--- config.mk ---
export PLATFORM = asap7
export DESIGN_NAME = fft_frame_ctrl_flat
export DESIGN_NICKNAME = d
export VERILOG_FILES = /design/src/rtl/fft_frame_ctrl_pkg.sv /design/src/rtl/fft_frame_ctrl_if.sv /design/src/rtl/fft_frame_ctrl.sv /design/src/flat_wrapper.sv
export SDC_FILE = /design/constraint.sdc
export NUM_CORES = 1
export LEC_CHECK = 0
export BUFFER_PORTS_ARGS = -buffer_cell BUFx2_ASAP7_75t_R
export CAP_MARGIN = 20
export CORE_MARGIN = 1
export CORE_UTILIZATION = 35
export CORNER = TC
export CTS_CLUSTER_DIAMETER = 40
export CTS_CLUSTER_SIZE = 24
export DETAILED_ROUTE_END_ITERATION = 10
export PLACE_DENSITY = 0.64
export SETUP_SLACK_MARGIN = 5.0
export SYNTH_ARGS = -nofsm -noshare
export SYNTH_HDL_FRONTEND = slang
export SYNTH_SLANG_ARGS = --single-unit
--- constraint.sdc ---
# times in ps, capacitances in fF
create_clock -name clk -period 330 [get_ports clk]
set_clock_uncertainty 15 [all_clocks]
set_input_delay 66 -clock clk [delete_from_list [all_inputs] [get_ports clk]]
set_output_delay 66 -clock clk [all_outputs]
set_load 0.5 [all_outputs]
--- src/rtl/fft_frame_ctrl_pkg.sv ---
// fft_frame_ctrl_pkg: shared types, widths and config-word packing for the FFT frame controller
package fft_frame_ctrl_pkg;
  localparam int IN_AXI_WIDTH = 32;
  localparam int CFG_WIDTH = 16;
  localparam int CFG_FWD_INV_BIT = 0;
  localparam int CFG_SCALE_LSB = 1;
  localparam int CFG_SCALE_WIDTH = 12;
  typedef enum logic [1:0] {
    IDLE   = 2'd0,
    CONFIG = 2'd1,
    STREAM = 2'd2
  } state_t;
  // Packs direction and scale schedule into the FFT config word; unused bits stay zero.
  function automatic logic [CFG_WIDTH-1:0] cfg_word(input logic fwd_inv, input logic [CFG_SCALE_WIDTH-1:0] scale_sch);
    logic [CFG_WIDTH-1:0] w;
    w = '0;
    w[CFG_FWD_INV_BIT] = fwd_inv;
    w[CFG_SCALE_LSB +: CFG_SCALE_WIDTH] = scale_sch;
    return w;
  endfunction
endpackage

--- src/rtl/fft_frame_ctrl_if.sv ---
// fft_frame_ctrl_if: sample in/out streams, FFT config channel and FFT output monitor taps
interface fft_frame_ctrl_if;
  import fft_frame_ctrl_pkg::*;
  logic                    s_axis_tvalid;
  logic [IN_AXI_WIDTH-1:0] s_axis_tdata;
  logic                    s_axis_tready;
  logic                    m_axis_tvalid;
  logic [IN_AXI_WIDTH-1:0] m_axis_tdata;
  logic                    m_axis_tlast;
  logic                    m_axis_tready;
  logic                    m_cfg_tvalid;
  logic [CFG_WIDTH-1:0]    m_cfg_tdata;
  logic                    m_cfg_tready;
  logic                    fft_out_tvalid;
  logic                    fft_out_tready;
  logic                    fft_out_tlast;
  modport master (
    input  s_axis_tvalid, s_axis_tdata, m_axis_tready, m_cfg_tready,
           fft_out_tvalid, fft_out_tready, fft_out_tlast,
    output s_axis_tready, m_axis_tvalid, m_axis_tdata, m_axis_tlast,
           m_cfg_tvalid, m_cfg_tdata
  );
  modport slave (
    output s_axis_tvalid, s_axis_tdata, m_axis_tready, m_cfg_tready,
           fft_out_tvalid, fft_out_tready, fft_out_tlast,
    input  s_axis_tready, m_axis_tvalid, m_axis_tdata, m_axis_tlast,
           m_cfg_tvalid, m_cfg_tdata
  );
endinterface

--- src/rtl/fft_frame_ctrl.sv ---
// fft_frame_ctrl: frames the windowed sample stream for the FFT, sends config, caps frames in flight
module fft_frame_ctrl
  import fft_frame_ctrl_pkg::*;
#(
  parameter int FFT_SIZE = 4096,
  parameter int MAX_INFLIGHT = 2
) (
  input  logic                       clk,
  input  logic                       reset_n,
  fft_frame_ctrl_if.master           bus,
  input  logic                       evt_tlast_unexpected,
  input  logic                       evt_tlast_missing,
  input  logic                       enable,
  input  logic                       cfg_fwd_inv,
  input  logic [CFG_SCALE_WIDTH-1:0] cfg_scale_sch,
  input  logic                       cfg_update,
  input  logic                       err_clr,
  output logic [31:0]                frame_count,
  output logic [2:0]                 inflight,
  output logic [1:0]                 err_status,
  output logic                       busy
);
  localparam int CW = $clog2(FFT_SIZE);
  localparam logic [CW-1:0] LAST = CW'(FFT_SIZE - 1);
  localparam logic [2:0] MAX_IF = 3'(MAX_INFLIGHT);
  state_t                     state, next_state;
  logic [CW-1:0]              sample_cnt;
  logic                       cfg_pending;
  logic                       cfg_fwd_q;
  logic [CFG_SCALE_WIDTH-1:0] cfg_scale_q;
  logic                       gate, m_hs, tlast_hs, out_hs, cfg_hs, cfg_changed, cfg_enter;
  // Zero-latency stream gating: stalls only when a new frame would exceed the in-flight cap.
  always_comb begin
    gate = (state == STREAM) && !(sample_cnt == '0 && inflight == MAX_IF);
    bus.s_axis_tready = bus.m_axis_tready & gate;
    bus.m_axis_tvalid = bus.s_axis_tvalid & gate;
    bus.m_axis_tdata = bus.s_axis_tdata;
    bus.m_axis_tlast = sample_cnt == LAST;
    bus.m_cfg_tvalid = state == CONFIG;
    bus.m_cfg_tdata = cfg_word(cfg_fwd_q, cfg_scale_q);
    m_hs = bus.m_axis_tvalid & bus.m_axis_tready;
    tlast_hs = m_hs & bus.m_axis_tlast;
    out_hs = bus.fft_out_tvalid & bus.fft_out_tready & bus.fft_out_tlast;
    cfg_hs = bus.m_cfg_tvalid & bus.m_cfg_tready;
    cfg_changed = {cfg_fwd_inv, cfg_scale_sch} != {cfg_fwd_q, cfg_scale_q};
    busy = state != IDLE;
  end
  // Next-state: leave STREAM only on a tlast handshake, so frames are never truncated.
  always_comb begin
    next_state = state;
    case (state)
      IDLE:    next_state = enable ? CONFIG : IDLE;
      CONFIG:  next_state = cfg_hs ? STREAM : CONFIG;
      STREAM:  next_state = !tlast_hs ? STREAM : !enable ? IDLE : cfg_pending ? CONFIG : STREAM;
      default: next_state = IDLE;
    endcase
    cfg_enter = (next_state == CONFIG) && (state != CONFIG);
  end
  // State register.
  always_ff @(posedge clk or negedge reset_n) begin
    if (!reset_n) state <= IDLE;
    else state <= next_state;
  end
  // Config latch on CONFIG entry; pending flag re-arms on update or on any input change.
  always_ff @(posedge clk or negedge reset_n) begin
    if (!reset_n) begin
      cfg_fwd_q <= 1'b0;
      cfg_scale_q <= '0;
      cfg_pending <= 1'b1;
    end else begin
      if (cfg_enter) begin
        cfg_fwd_q <= cfg_fwd_inv;
        cfg_scale_q <= cfg_scale_sch;
      end
      cfg_pending <= (cfg_update | cfg_changed) ? 1'b1 : cfg_hs ? 1'b0 : cfg_pending;
    end
  end
  // Sample position, frame counter and saturating in-flight frame count.
  always_ff @(posedge clk or negedge reset_n) begin
    if (!reset_n) begin
      sample_cnt <= '0;
      frame_count <= '0;
      inflight <= '0;
    end else begin
      if (m_hs) sample_cnt <= sample_cnt + 1'b1;
      if (tlast_hs) frame_count <= frame_count + 32'd1;
      if (tlast_hs && !out_hs && inflight != MAX_IF) inflight <= inflight + 3'd1;
      else if (!tlast_hs && out_hs && inflight != '0) inflight <= inflight - 3'd1;
    end
  end
  // Sticky error flags; a new event outranks a simultaneous clear.
  always_ff @(posedge clk or negedge reset_n) begin
    if (!reset_n) err_status <= '0;
    else err_status <= (err_clr ? 2'b00 : err_status) | {evt_tlast_missing, evt_tlast_unexpected};
  end
endmodule

--- src/flat_wrapper.sv ---
// flat-port wrapper written by rule: the top's interface ports become plain ports
module fft_frame_ctrl_flat import fft_frame_ctrl_pkg::*;
#(
  parameter int FFT_SIZE = 4096,
  parameter int MAX_INFLIGHT = 2
)
  (clk, reset_n, evt_tlast_unexpected, evt_tlast_missing, enable, cfg_fwd_inv, cfg_scale_sch, cfg_update, err_clr, frame_count, inflight, err_status, busy, bus_s_axis_tvalid, bus_s_axis_tdata, bus_m_axis_tready, bus_m_cfg_tready, bus_fft_out_tvalid, bus_fft_out_tready, bus_fft_out_tlast, bus_s_axis_tready, bus_m_axis_tvalid, bus_m_axis_tdata, bus_m_axis_tlast, bus_m_cfg_tvalid, bus_m_cfg_tdata);
  fft_frame_ctrl_if bus_i ();
  input  logic clk;
  input  logic reset_n;
  input  logic evt_tlast_unexpected;
  input  logic evt_tlast_missing;
  input  logic enable;
  input  logic cfg_fwd_inv;
  input  logic [CFG_SCALE_WIDTH-1:0] cfg_scale_sch;
  input  logic cfg_update;
  input  logic err_clr;
  output logic [31:0] frame_count;
  output logic [2:0] inflight;
  output logic [1:0] err_status;
  output logic busy;
  input wire logic [$bits(bus_i.s_axis_tvalid)-1:0] bus_s_axis_tvalid;
  input wire logic [$bits(bus_i.s_axis_tdata)-1:0] bus_s_axis_tdata;
  input wire logic [$bits(bus_i.m_axis_tready)-1:0] bus_m_axis_tready;
  input wire logic [$bits(bus_i.m_cfg_tready)-1:0] bus_m_cfg_tready;
  input wire logic [$bits(bus_i.fft_out_tvalid)-1:0] bus_fft_out_tvalid;
  input wire logic [$bits(bus_i.fft_out_tready)-1:0] bus_fft_out_tready;
  input wire logic [$bits(bus_i.fft_out_tlast)-1:0] bus_fft_out_tlast;
  output wire logic [$bits(bus_i.s_axis_tready)-1:0] bus_s_axis_tready;
  output wire logic [$bits(bus_i.m_axis_tvalid)-1:0] bus_m_axis_tvalid;
  output wire logic [$bits(bus_i.m_axis_tdata)-1:0] bus_m_axis_tdata;
  output wire logic [$bits(bus_i.m_axis_tlast)-1:0] bus_m_axis_tlast;
  output wire logic [$bits(bus_i.m_cfg_tvalid)-1:0] bus_m_cfg_tvalid;
  output wire logic [$bits(bus_i.m_cfg_tdata)-1:0] bus_m_cfg_tdata;
  assign bus_i.s_axis_tvalid = bus_s_axis_tvalid;
  assign bus_i.s_axis_tdata = bus_s_axis_tdata;
  assign bus_i.m_axis_tready = bus_m_axis_tready;
  assign bus_i.m_cfg_tready = bus_m_cfg_tready;
  assign bus_i.fft_out_tvalid = bus_fft_out_tvalid;
  assign bus_i.fft_out_tready = bus_fft_out_tready;
  assign bus_i.fft_out_tlast = bus_fft_out_tlast;
  assign bus_s_axis_tready = bus_i.s_axis_tready;
  assign bus_m_axis_tvalid = bus_i.m_axis_tvalid;
  assign bus_m_axis_tdata = bus_i.m_axis_tdata;
  assign bus_m_axis_tlast = bus_i.m_axis_tlast;
  assign bus_m_cfg_tvalid = bus_i.m_cfg_tvalid;
  assign bus_m_cfg_tdata = bus_i.m_cfg_tdata;
  fft_frame_ctrl #(.FFT_SIZE(FFT_SIZE), .MAX_INFLIGHT(MAX_INFLIGHT)) u_core (.clk(clk), .reset_n(reset_n), .bus(bus_i), .evt_tlast_unexpected(evt_tlast_unexpected), .evt_tlast_missing(evt_tlast_missing), .enable(enable), .cfg_fwd_inv(cfg_fwd_inv), .cfg_scale_sch(cfg_scale_sch), .cfg_update(cfg_update), .err_clr(err_clr), .frame_count(frame_count), .inflight(inflight), .err_status(err_status), .busy(busy));
endmodule
==> results of run 1 <==
==> state kept, by name, indices dropped and copies added (netlist names) <==
signal / count
u_core.cfg_scale_q: 12
u_core.state: 2
u_core.err_status: 2
u_core.cfg_pending: 1
u_core.frame_count: 32
u_core.sample_cnt: 12
u_core.inflight: 3
u_core.cfg_fwd_q: 1
==> layout make-up <==
class	count	area, um^2	share of cell area, %
clock buffer	16	2.03	2.87
inverter	62	2.74	3.88
multi-input combinational	195	23.1	32.7
sequential	65	24.6	34.9
tap	90	2.62	3.72
tie	68	2.97	4.21
timing repair buffer	143	12.5	17.7
==> metrics by stage <==
stage | util, % | setup slack [ps] | instance area [um^2] | instances | hold WS [ps]
6_report | 47.2 | -34.8 | 70.6 | 639 | 6.22
5_1_grt | 47.2 | -47.1 | 70.6 | 639 | 1.04
4_1_cts | 46.4 | -36.8 | 69.3 | 630 | 3.52
3_5_place_dp | 43.7 | -35.3 | 65.3 | 601 | 42.2
3_3_place_gp | 43.7 | -30.4 | 65.3 | 601 | 41.0
2_1_floorplan | - | -25.8 | 56.7 | 437 | 24.3
==> cell families after synthesis <==
kind of cell,synth area share (%)
flops,45.9
other cells,0.163
simple gates,19.8
xor+xnor,13.1
buf+inv,11.9
compound gates,9.05
==> power by group through the flow <==
stage          registers (mW)  clock network (mW)  logic (mW)
2_1_floorplan           0.332                   0       0.202
3_3_place_gp            0.326                   0       0.319
3_5_place_dp            0.326                   0       0.322
4_1_cts                 0.320               0.197       0.349
5_1_grt                 0.324               0.206       0.388
6_report                0.319               0.193       0.370
==> routing by layer <==
| metal | GRT usage (%) | vias up | part of all wire (%) |
|---|---|---|---|
| M1 | - | 1455 | - |
| M2 | 14.4 | 2126 | 38 |
| M3 | 12.7 | 216 | 49 |
| M4 | 2.29 | 106 | 8.9 |
| M5 | 2.47 | 6 | 4.6 |
| M6 | 0.0615 | 0 | 0 |
| M7 | 0 | - | 0 |
==> worst paths after layout <==
check | startpoint | to | slack [ps] | cells past startpoint
worst max-delay path | u_core.sample_cnt[1] | bus_s_axis_tready | -35 | 7
worst min-delay path | evt_tlast_unexpected | u_core.err_status[0] | 6 | 2
worst max register to register | u_core.sample_cnt[1] | u_core.frame_count[24] | -34 | 10
worst min register to register | u_core.cfg_scale_q[9] | u_core.cfg_scale_q[9] | 41 | 1
max in group asynchronous | reset_n | u_core.cfg_pending | 235 | 2
min in group asynchronous | reset_n | u_core.cfg_scale_q[8] | 9 | 2
==> layout by cell type, fill, tap and decap left out, types with 14 or more instances in the layout <==
cell type / synthesis / layout
OR3x1: 24 / 23
INVx1: 61 / 60
BUFx2: 44 / 79
NOR2x1: 17 / 14
DFFASRHQNx1: 65 / 65
XNOR2x2: 23 / 23
OR4x1: 17 / 17
TIEHIx1: 1 / 65
BUFx6f: 2 / 19
BUFx3: 2 / 47
==> timing repair <==
action                     in CTS  in global routing
cloned                          1                  0
gates resized for setup        21                 11
setup endpoints to repair      60                 62
setup buffers                  12                  9
hold buffers                    0                  0
pin swaps                      32                 22
==> key figures, run 1 <==
Drt
  • Vias per std cell: 6.12
  • M4 WL post-DR: just under 100 um
  • Initial drt markers: 94
  • M2 WL: 415 um
  • DRC: 0
  • M3 wire len: between 500 and 600 um
  • Detailed-route via count: between 3,000 and 4,000
  • Drt pass-1 iters: 4
  • Drt wl/cell: 1.72 um
  • ANT nets after route: 0
  • Routed WL: between 1 and 1.5 mm

Power
  • Sw Ratio: 31.3%
  • Clk pwr share: 21.9%
  • Leak: approximately 55 nW
  • Sw power: 0.276 mW
  • Power density over the cells: 12,500 mW/mm^2
  • Combinational power share: roughly two fifths
  • Max VDD drop: 3.26 mV
  • P_int: ~0.6 mW
  • Total Power: 0.882 mW
  • Sequential share of power: 36.2%

CTS
  • Clock sinks: 65
  • Root buffer cell: BUFx4
  • CTS H-tree depth: 3
  • Clock-pin slew on the worst setup and hold paths: roughly 21 ps
  • Clock Path Buffers: 2
  • Clock Latency Late Sink: 61 ps
  • CTS tree: built
  • Num CTS Buffers: 9

Global route
  • Global-route wire length before repair: 1.76 mm
  • Global Route Usage Sum: approximately 6.5%
  • Largest net degree at the start of global routing: 66
  • Grt ovf: 0
  • Vias in the first global route: 3,743

Min path
  • Worst Hold Class: in2reg

Setup path
  • CP max stage delay: 62 ps
  • Buf+Inv Stages, Crit Path: 3
  • Kind of cell adding the most delay to the critical path: simple AND/OR/NAND/NOR gates
  • Critical Path RT: 249 ps
  • Worst setup path class: reg2out
  • Largest fanout on the critical path: 3
  • Critical Path End Type: output port
  • Slowest CP cell: DFFASRHQNx1
  • Startpoint Class: flop
  • Critical path, cell by cell: BUFx3, AND4x1, AND5x1, AO21x2, BUFx6f, NOR2x1, BUFx3
  • Critical path arrival: 284 ps
  • CP dominant cell by count: BUFx3

Timing
  • Slew margin rel.: 62.9%
  • Tcrit/Tclk final: 111%
  • Setup Viol. Count Final: 61
  • Slew Viols, Final: 0
  • Fmax: between 2 and 3 GHz
  • Final Hold Fails: 0
  • Post-route setup slack: -34.8 ps
  • Final total negative setup slack: -1270 ps
  • Final min period: 365 ps
  • Slew @ Worst Pin: 119 ps
  • RSZ-0062 raised after global routing: true

Synth
  • Top-count cell post-synth: DFFASRHQNx1
  • Mapped Cells: 371
  • Most frequent cells after synthesis: DFFASRHQNx1, INVx1, BUFx2
  • Post-synthesis sequential area ratio: 45.9%
  • Synth async-reset ratio: 100%
  • Count of cell types in the netlist: 38
  • Top_reg_cell synth: DFFASRHQNx1
  • Synth Area per Inst: 0.145 um^2
  • Area leader, netlist: DFFASRHQNx1
  • Yosys warns: 1
  • Post-synth top area share: between 40% and 50%
  • Yosys reg bits: 65
  • Post-Syn Area: 53.7 um^2
  • Most area-consuming cells after synthesis: DFFASRHQNx1, XNOR2x2, BUFx2

Place
  • Global placer's final weighted congestion: 0.554
  • IO Port Bufs: 80
  • Detail Placement HPWL: 819 um

Cells and area
  • Antenna cells: 0
  • Final-layout fill cell count: 730
  • Syn-to-layout area delta: 31.6%
  • Share of cells above drive strength 1: 43.7%
  • Fin nets: 602

Floorplan
  • Core ar.: 150 um^2
  • Initial core utilization: 35.9%
  • Row count: 45
  • Die W: around 14 um
  • Number of top-level pins: about 150
  • Full die area: 207 um^2
  • Die height: 14.4 um

Run
  • Max-cap viol count: 0

Status
  • Failing checks: setup timing
  • Outcome: complete, but fails checks
(Power assumes the default switching activity.)
==> run 2: changes to the inputs <==
--- a/config.mk
+++ b/config.mk
@@ -7,6 +7,7 @@
 export LEC_CHECK = 0
 export BUFFER_PORTS_ARGS = -buffer_cell BUFx2_ASAP7_75t_R
 export CAP_MARGIN = 20
+export CORE_ASPECT_RATIO = 0.6
 export CORE_MARGIN = 1
 export CORE_UTILIZATION = 35
 export CORNER = TC
@@ -18,3 +19,4 @@
 export SYNTH_ARGS = -nofsm -noshare
 export SYNTH_HDL_FRONTEND = slang
 export SYNTH_SLANG_ARGS = --single-unit
+export TNS_END_PERCENT = 1
==> run 2 against run 1 <==
  * The run still ends with setup timing unresolved
  * Non-clock buffer count is 17 lower
  * Combinational power shrank 12%
  * Clock-buffer cell count is 3 lower
  * Sequential power hardly changed
  * Register-to-register slack got worse by 8 ps
  * Sequential share of layout area increased by 1.7 points
  * Die area up 0.78%
  * Maximum frequency down 1.9%
  * Largest cell class unchanged
  * Via count fell by 0.15%
  * Core utilization fell by 2.5 points
  * Cell area decreased by 4.7%
==> key figures, run 2 (same netlist as run 1, synthesis figures left out) <==
Drt
  • ANT nets after route: 0 (unchanged)
  • Routed WL: 1.11 mm (was 1.10 mm)
  • DRC: 0 (unchanged)
  • Drt wl/cell: 1.85 um (was 1.72 um)
  • Drt pass-1 iters: 4 (unchanged)
  • M4 WL post-DR: 131 um (was 98 um)
  • M2 WL: 435 um (was 415 um)
  • Vias per std cell: 6.49 (was 6.12)
  • Initial drt markers: 107 (was 94)
  • Top sig layer: M6
  • M3 wire len: 492 um (was 535 um)
  • Detailed-route via count: 3,903 (was 3,909)

Setup path
  • Worst setup path class: reg2reg (was reg2out)
  • Startpoint Class: flop (unchanged)
  • Largest fanout on the critical path: 11 (was 3)
  • Critical Path RT: 361 ps (was 249 ps)
  • Critical path arrival: 403 ps (was 284 ps)
  • Critical Path End Type: flop (was output port)

Timing
  • RSZ-0062 raised after global routing: true (unchanged)
  • Slew margin rel.: 64.1% (was 62.9%)
  • Slew @ Worst Pin: 115 ps (was 119 ps)
  • Final min period: 372 ps (was 365 ps)
  • Slew Viols, Final: 0 (unchanged)
  • Final Hold Fails: 0 (unchanged)
  • Setup Viol. Count Final: 51 (was 61)
  • Hold Slack: 6.91 ps (was 6.22 ps)
  • Fmax: 2.69 GHz (was 2.74 GHz)
  • Tcrit/Tclk final: 113% (was 111%)
  • Post-route setup slack: -42.0 ps (was -34.8 ps)
  • Final total negative setup slack: -1145 ps (was -1270 ps)

Power
  • Power density over the cells: 12,300 mW/mm^2 (was 12,500 mW/mm^2)
  • Max VDD drop: 4.94 mV (was 3.26 mV)
  • Leak: 49.7 nW (was 55.1 nW)

CTS
  • CTS H-tree depth: 3 (unchanged)
  • Clock Latency Late Sink: 63 ps (was 61 ps)
  • Clock Path Buffers: 2 (unchanged)
  • Clock-pin slew on the worst setup and hold paths: 24 ps (was 21 ps)
  • Root buffer cell: BUFx4 (unchanged)
  • CTS tree: built (unchanged)
  • Clock sinks: 65 (unchanged)
  • Num CTS Buffers: 9 (unchanged)

Floorplan
  • Number of top-level pins: 148 (unchanged)
  • Die height: 11.6 um (was 14.4 um)
  • Die W: 18.0 um (was 14.4 um)
  • Full die area: 208 um^2 (was 207 um^2)
  • Core ar.: 151 um^2 (was 150 um^2)
  • Row count: 35 (was 45)
  • Initial core utilization: 35.7% (was 35.9%)

Cells and area
  • Reg with most FFs: u_core.frame_count (unchanged)
  • Final-layout fill cell count: 746 (was 730)
  • Biggest regs: u_core.frame_count (32), u_core.cfg_scale_q (12), u_core.sample_cnt (12) (unchanged)
  • Syn-to-layout area delta: 25.5% (was 31.6%)
  • Fin nets: 584 (was 602)
  • Fin cells: 601 (was 639)
  • Largest register FFs: 32 (unchanged)
  • Design Area, Final: 67.3 um^2 (was 70.6 um^2)
  • Share of cells above drive strength 1: 40.7% (was 43.7%)
  • Most frequent cells in the layout: BUFx2, DFFASRHQNx1, TIEHIx1 (unchanged)
  • Commonest non-fill, non-tap cell in the layout: BUFx2 (unchanged)
  • Antenna cells: 0 (unchanged)

Min path
  • Worst Hold Class: in2reg (unchanged)

Run
  • Max-cap viol count: 0 (unchanged)

Place
  • Detail Placement HPWL: 865 um (was 819 um)
  • DP Area: 64.4 um^2 (was 65.3 um^2)
  • IO Port Bufs: 80 (unchanged)
  • Global placer's final weighted congestion: 0.549 (was 0.554)
  • Placed cell count: 578 (was 601)

Global route
  • Global-route wire length before repair: 1.74 mm (was 1.76 mm)
  • Global Route Usage Sum: 6.52% (was 6.50%)
  • Largest net degree at the start of global routing: 45 (was 66)
  • Grt ovf: 0 (unchanged)
  • Vias in the first global route: 3,577 (was 3,743)

Status
  • Failing checks: setup timing (unchanged)
  • Outcome: complete, but fails checks (unchanged)
-- run 2: what timing repair did --
action	in CTS	in global routing
hold endpoints to repair	4	1
gates resized for setup	8	7
hold buffers	1	1
setup buffers	5	1
endpoints found under the setup margin	54	61
pin swaps	38	21
-- run 2: cell type report --
class                   instances  area, um^2  area share (%)
clock inverters                 3       0.248           0.368
flip-flops and latches         65        24.6            36.6
multi-input cells             194        22.7            33.7
repair buffers                126        10.3            15.4
inverters                      62        2.74            4.07
well taps                      70        2.04            3.03
clock buffers                  13        1.65            2.45
tie cells                      68        2.97            4.42
-- run 2: metal layers --
layer / up-vias / track usage (%)
M7: - / 0
M6: 0 / 0.328
M5: 24 / 1.87
M4: 94 / 3.33
M3: 268 / 11.7
M2: 2097 / 15.1
M1: 1420 / -
-- run 2: metrics by stage --
stage | util, % | worst slack [ps] | power (mW)
floorplan | - | -25.9 | 0.532
global placement | 42.8 | -24.2 | 0.634
detailed placement | 42.8 | -28.7 | 0.639
CTS | 44.6 | -49.2 | 0.834
global route | 44.7 | -49.6 | 0.860
finish | 44.7 | -42.0 | 0.829
-- run 2: path summary, 6_finish.rpt --
check	from	endpoint	slack (ps)	cells after the start
hold reg to reg	u_core.cfg_scale_q[9]	u_core.cfg_scale_q[9]	43	1
min in group asynchronous	reset_n	u_core.cfg_scale_q[2]	13	2
setup reg to reg	u_core.sample_cnt[3]	u_core.frame_count[10]	-42	7
hold / removal	cfg_scale_sch[0]	u_core.cfg_scale_q[0]	7	2
max in group asynchronous	reset_n	u_core.err_status[0]	176	3
setup / recovery	u_core.sample_cnt[3]	u_core.frame_count[10]	-42	7
-- run 2: worst max-delay path: stages, from the launching register on --
cell         delay [ps]
DFFASRHQNx1          63
OR4x1                44
OR3x1                33
OR3x2                40
BUFx6f               21
OR4x2                59
OR4x2                49
XNOR2x2              30
-- run 2: power breakdown --
part	internal, mW	switching (mW)	total (mW)
clock network	0.0956	0.0870	0.183
registers	0.272	0.0501	0.322
logic	0.187	0.137	0.325
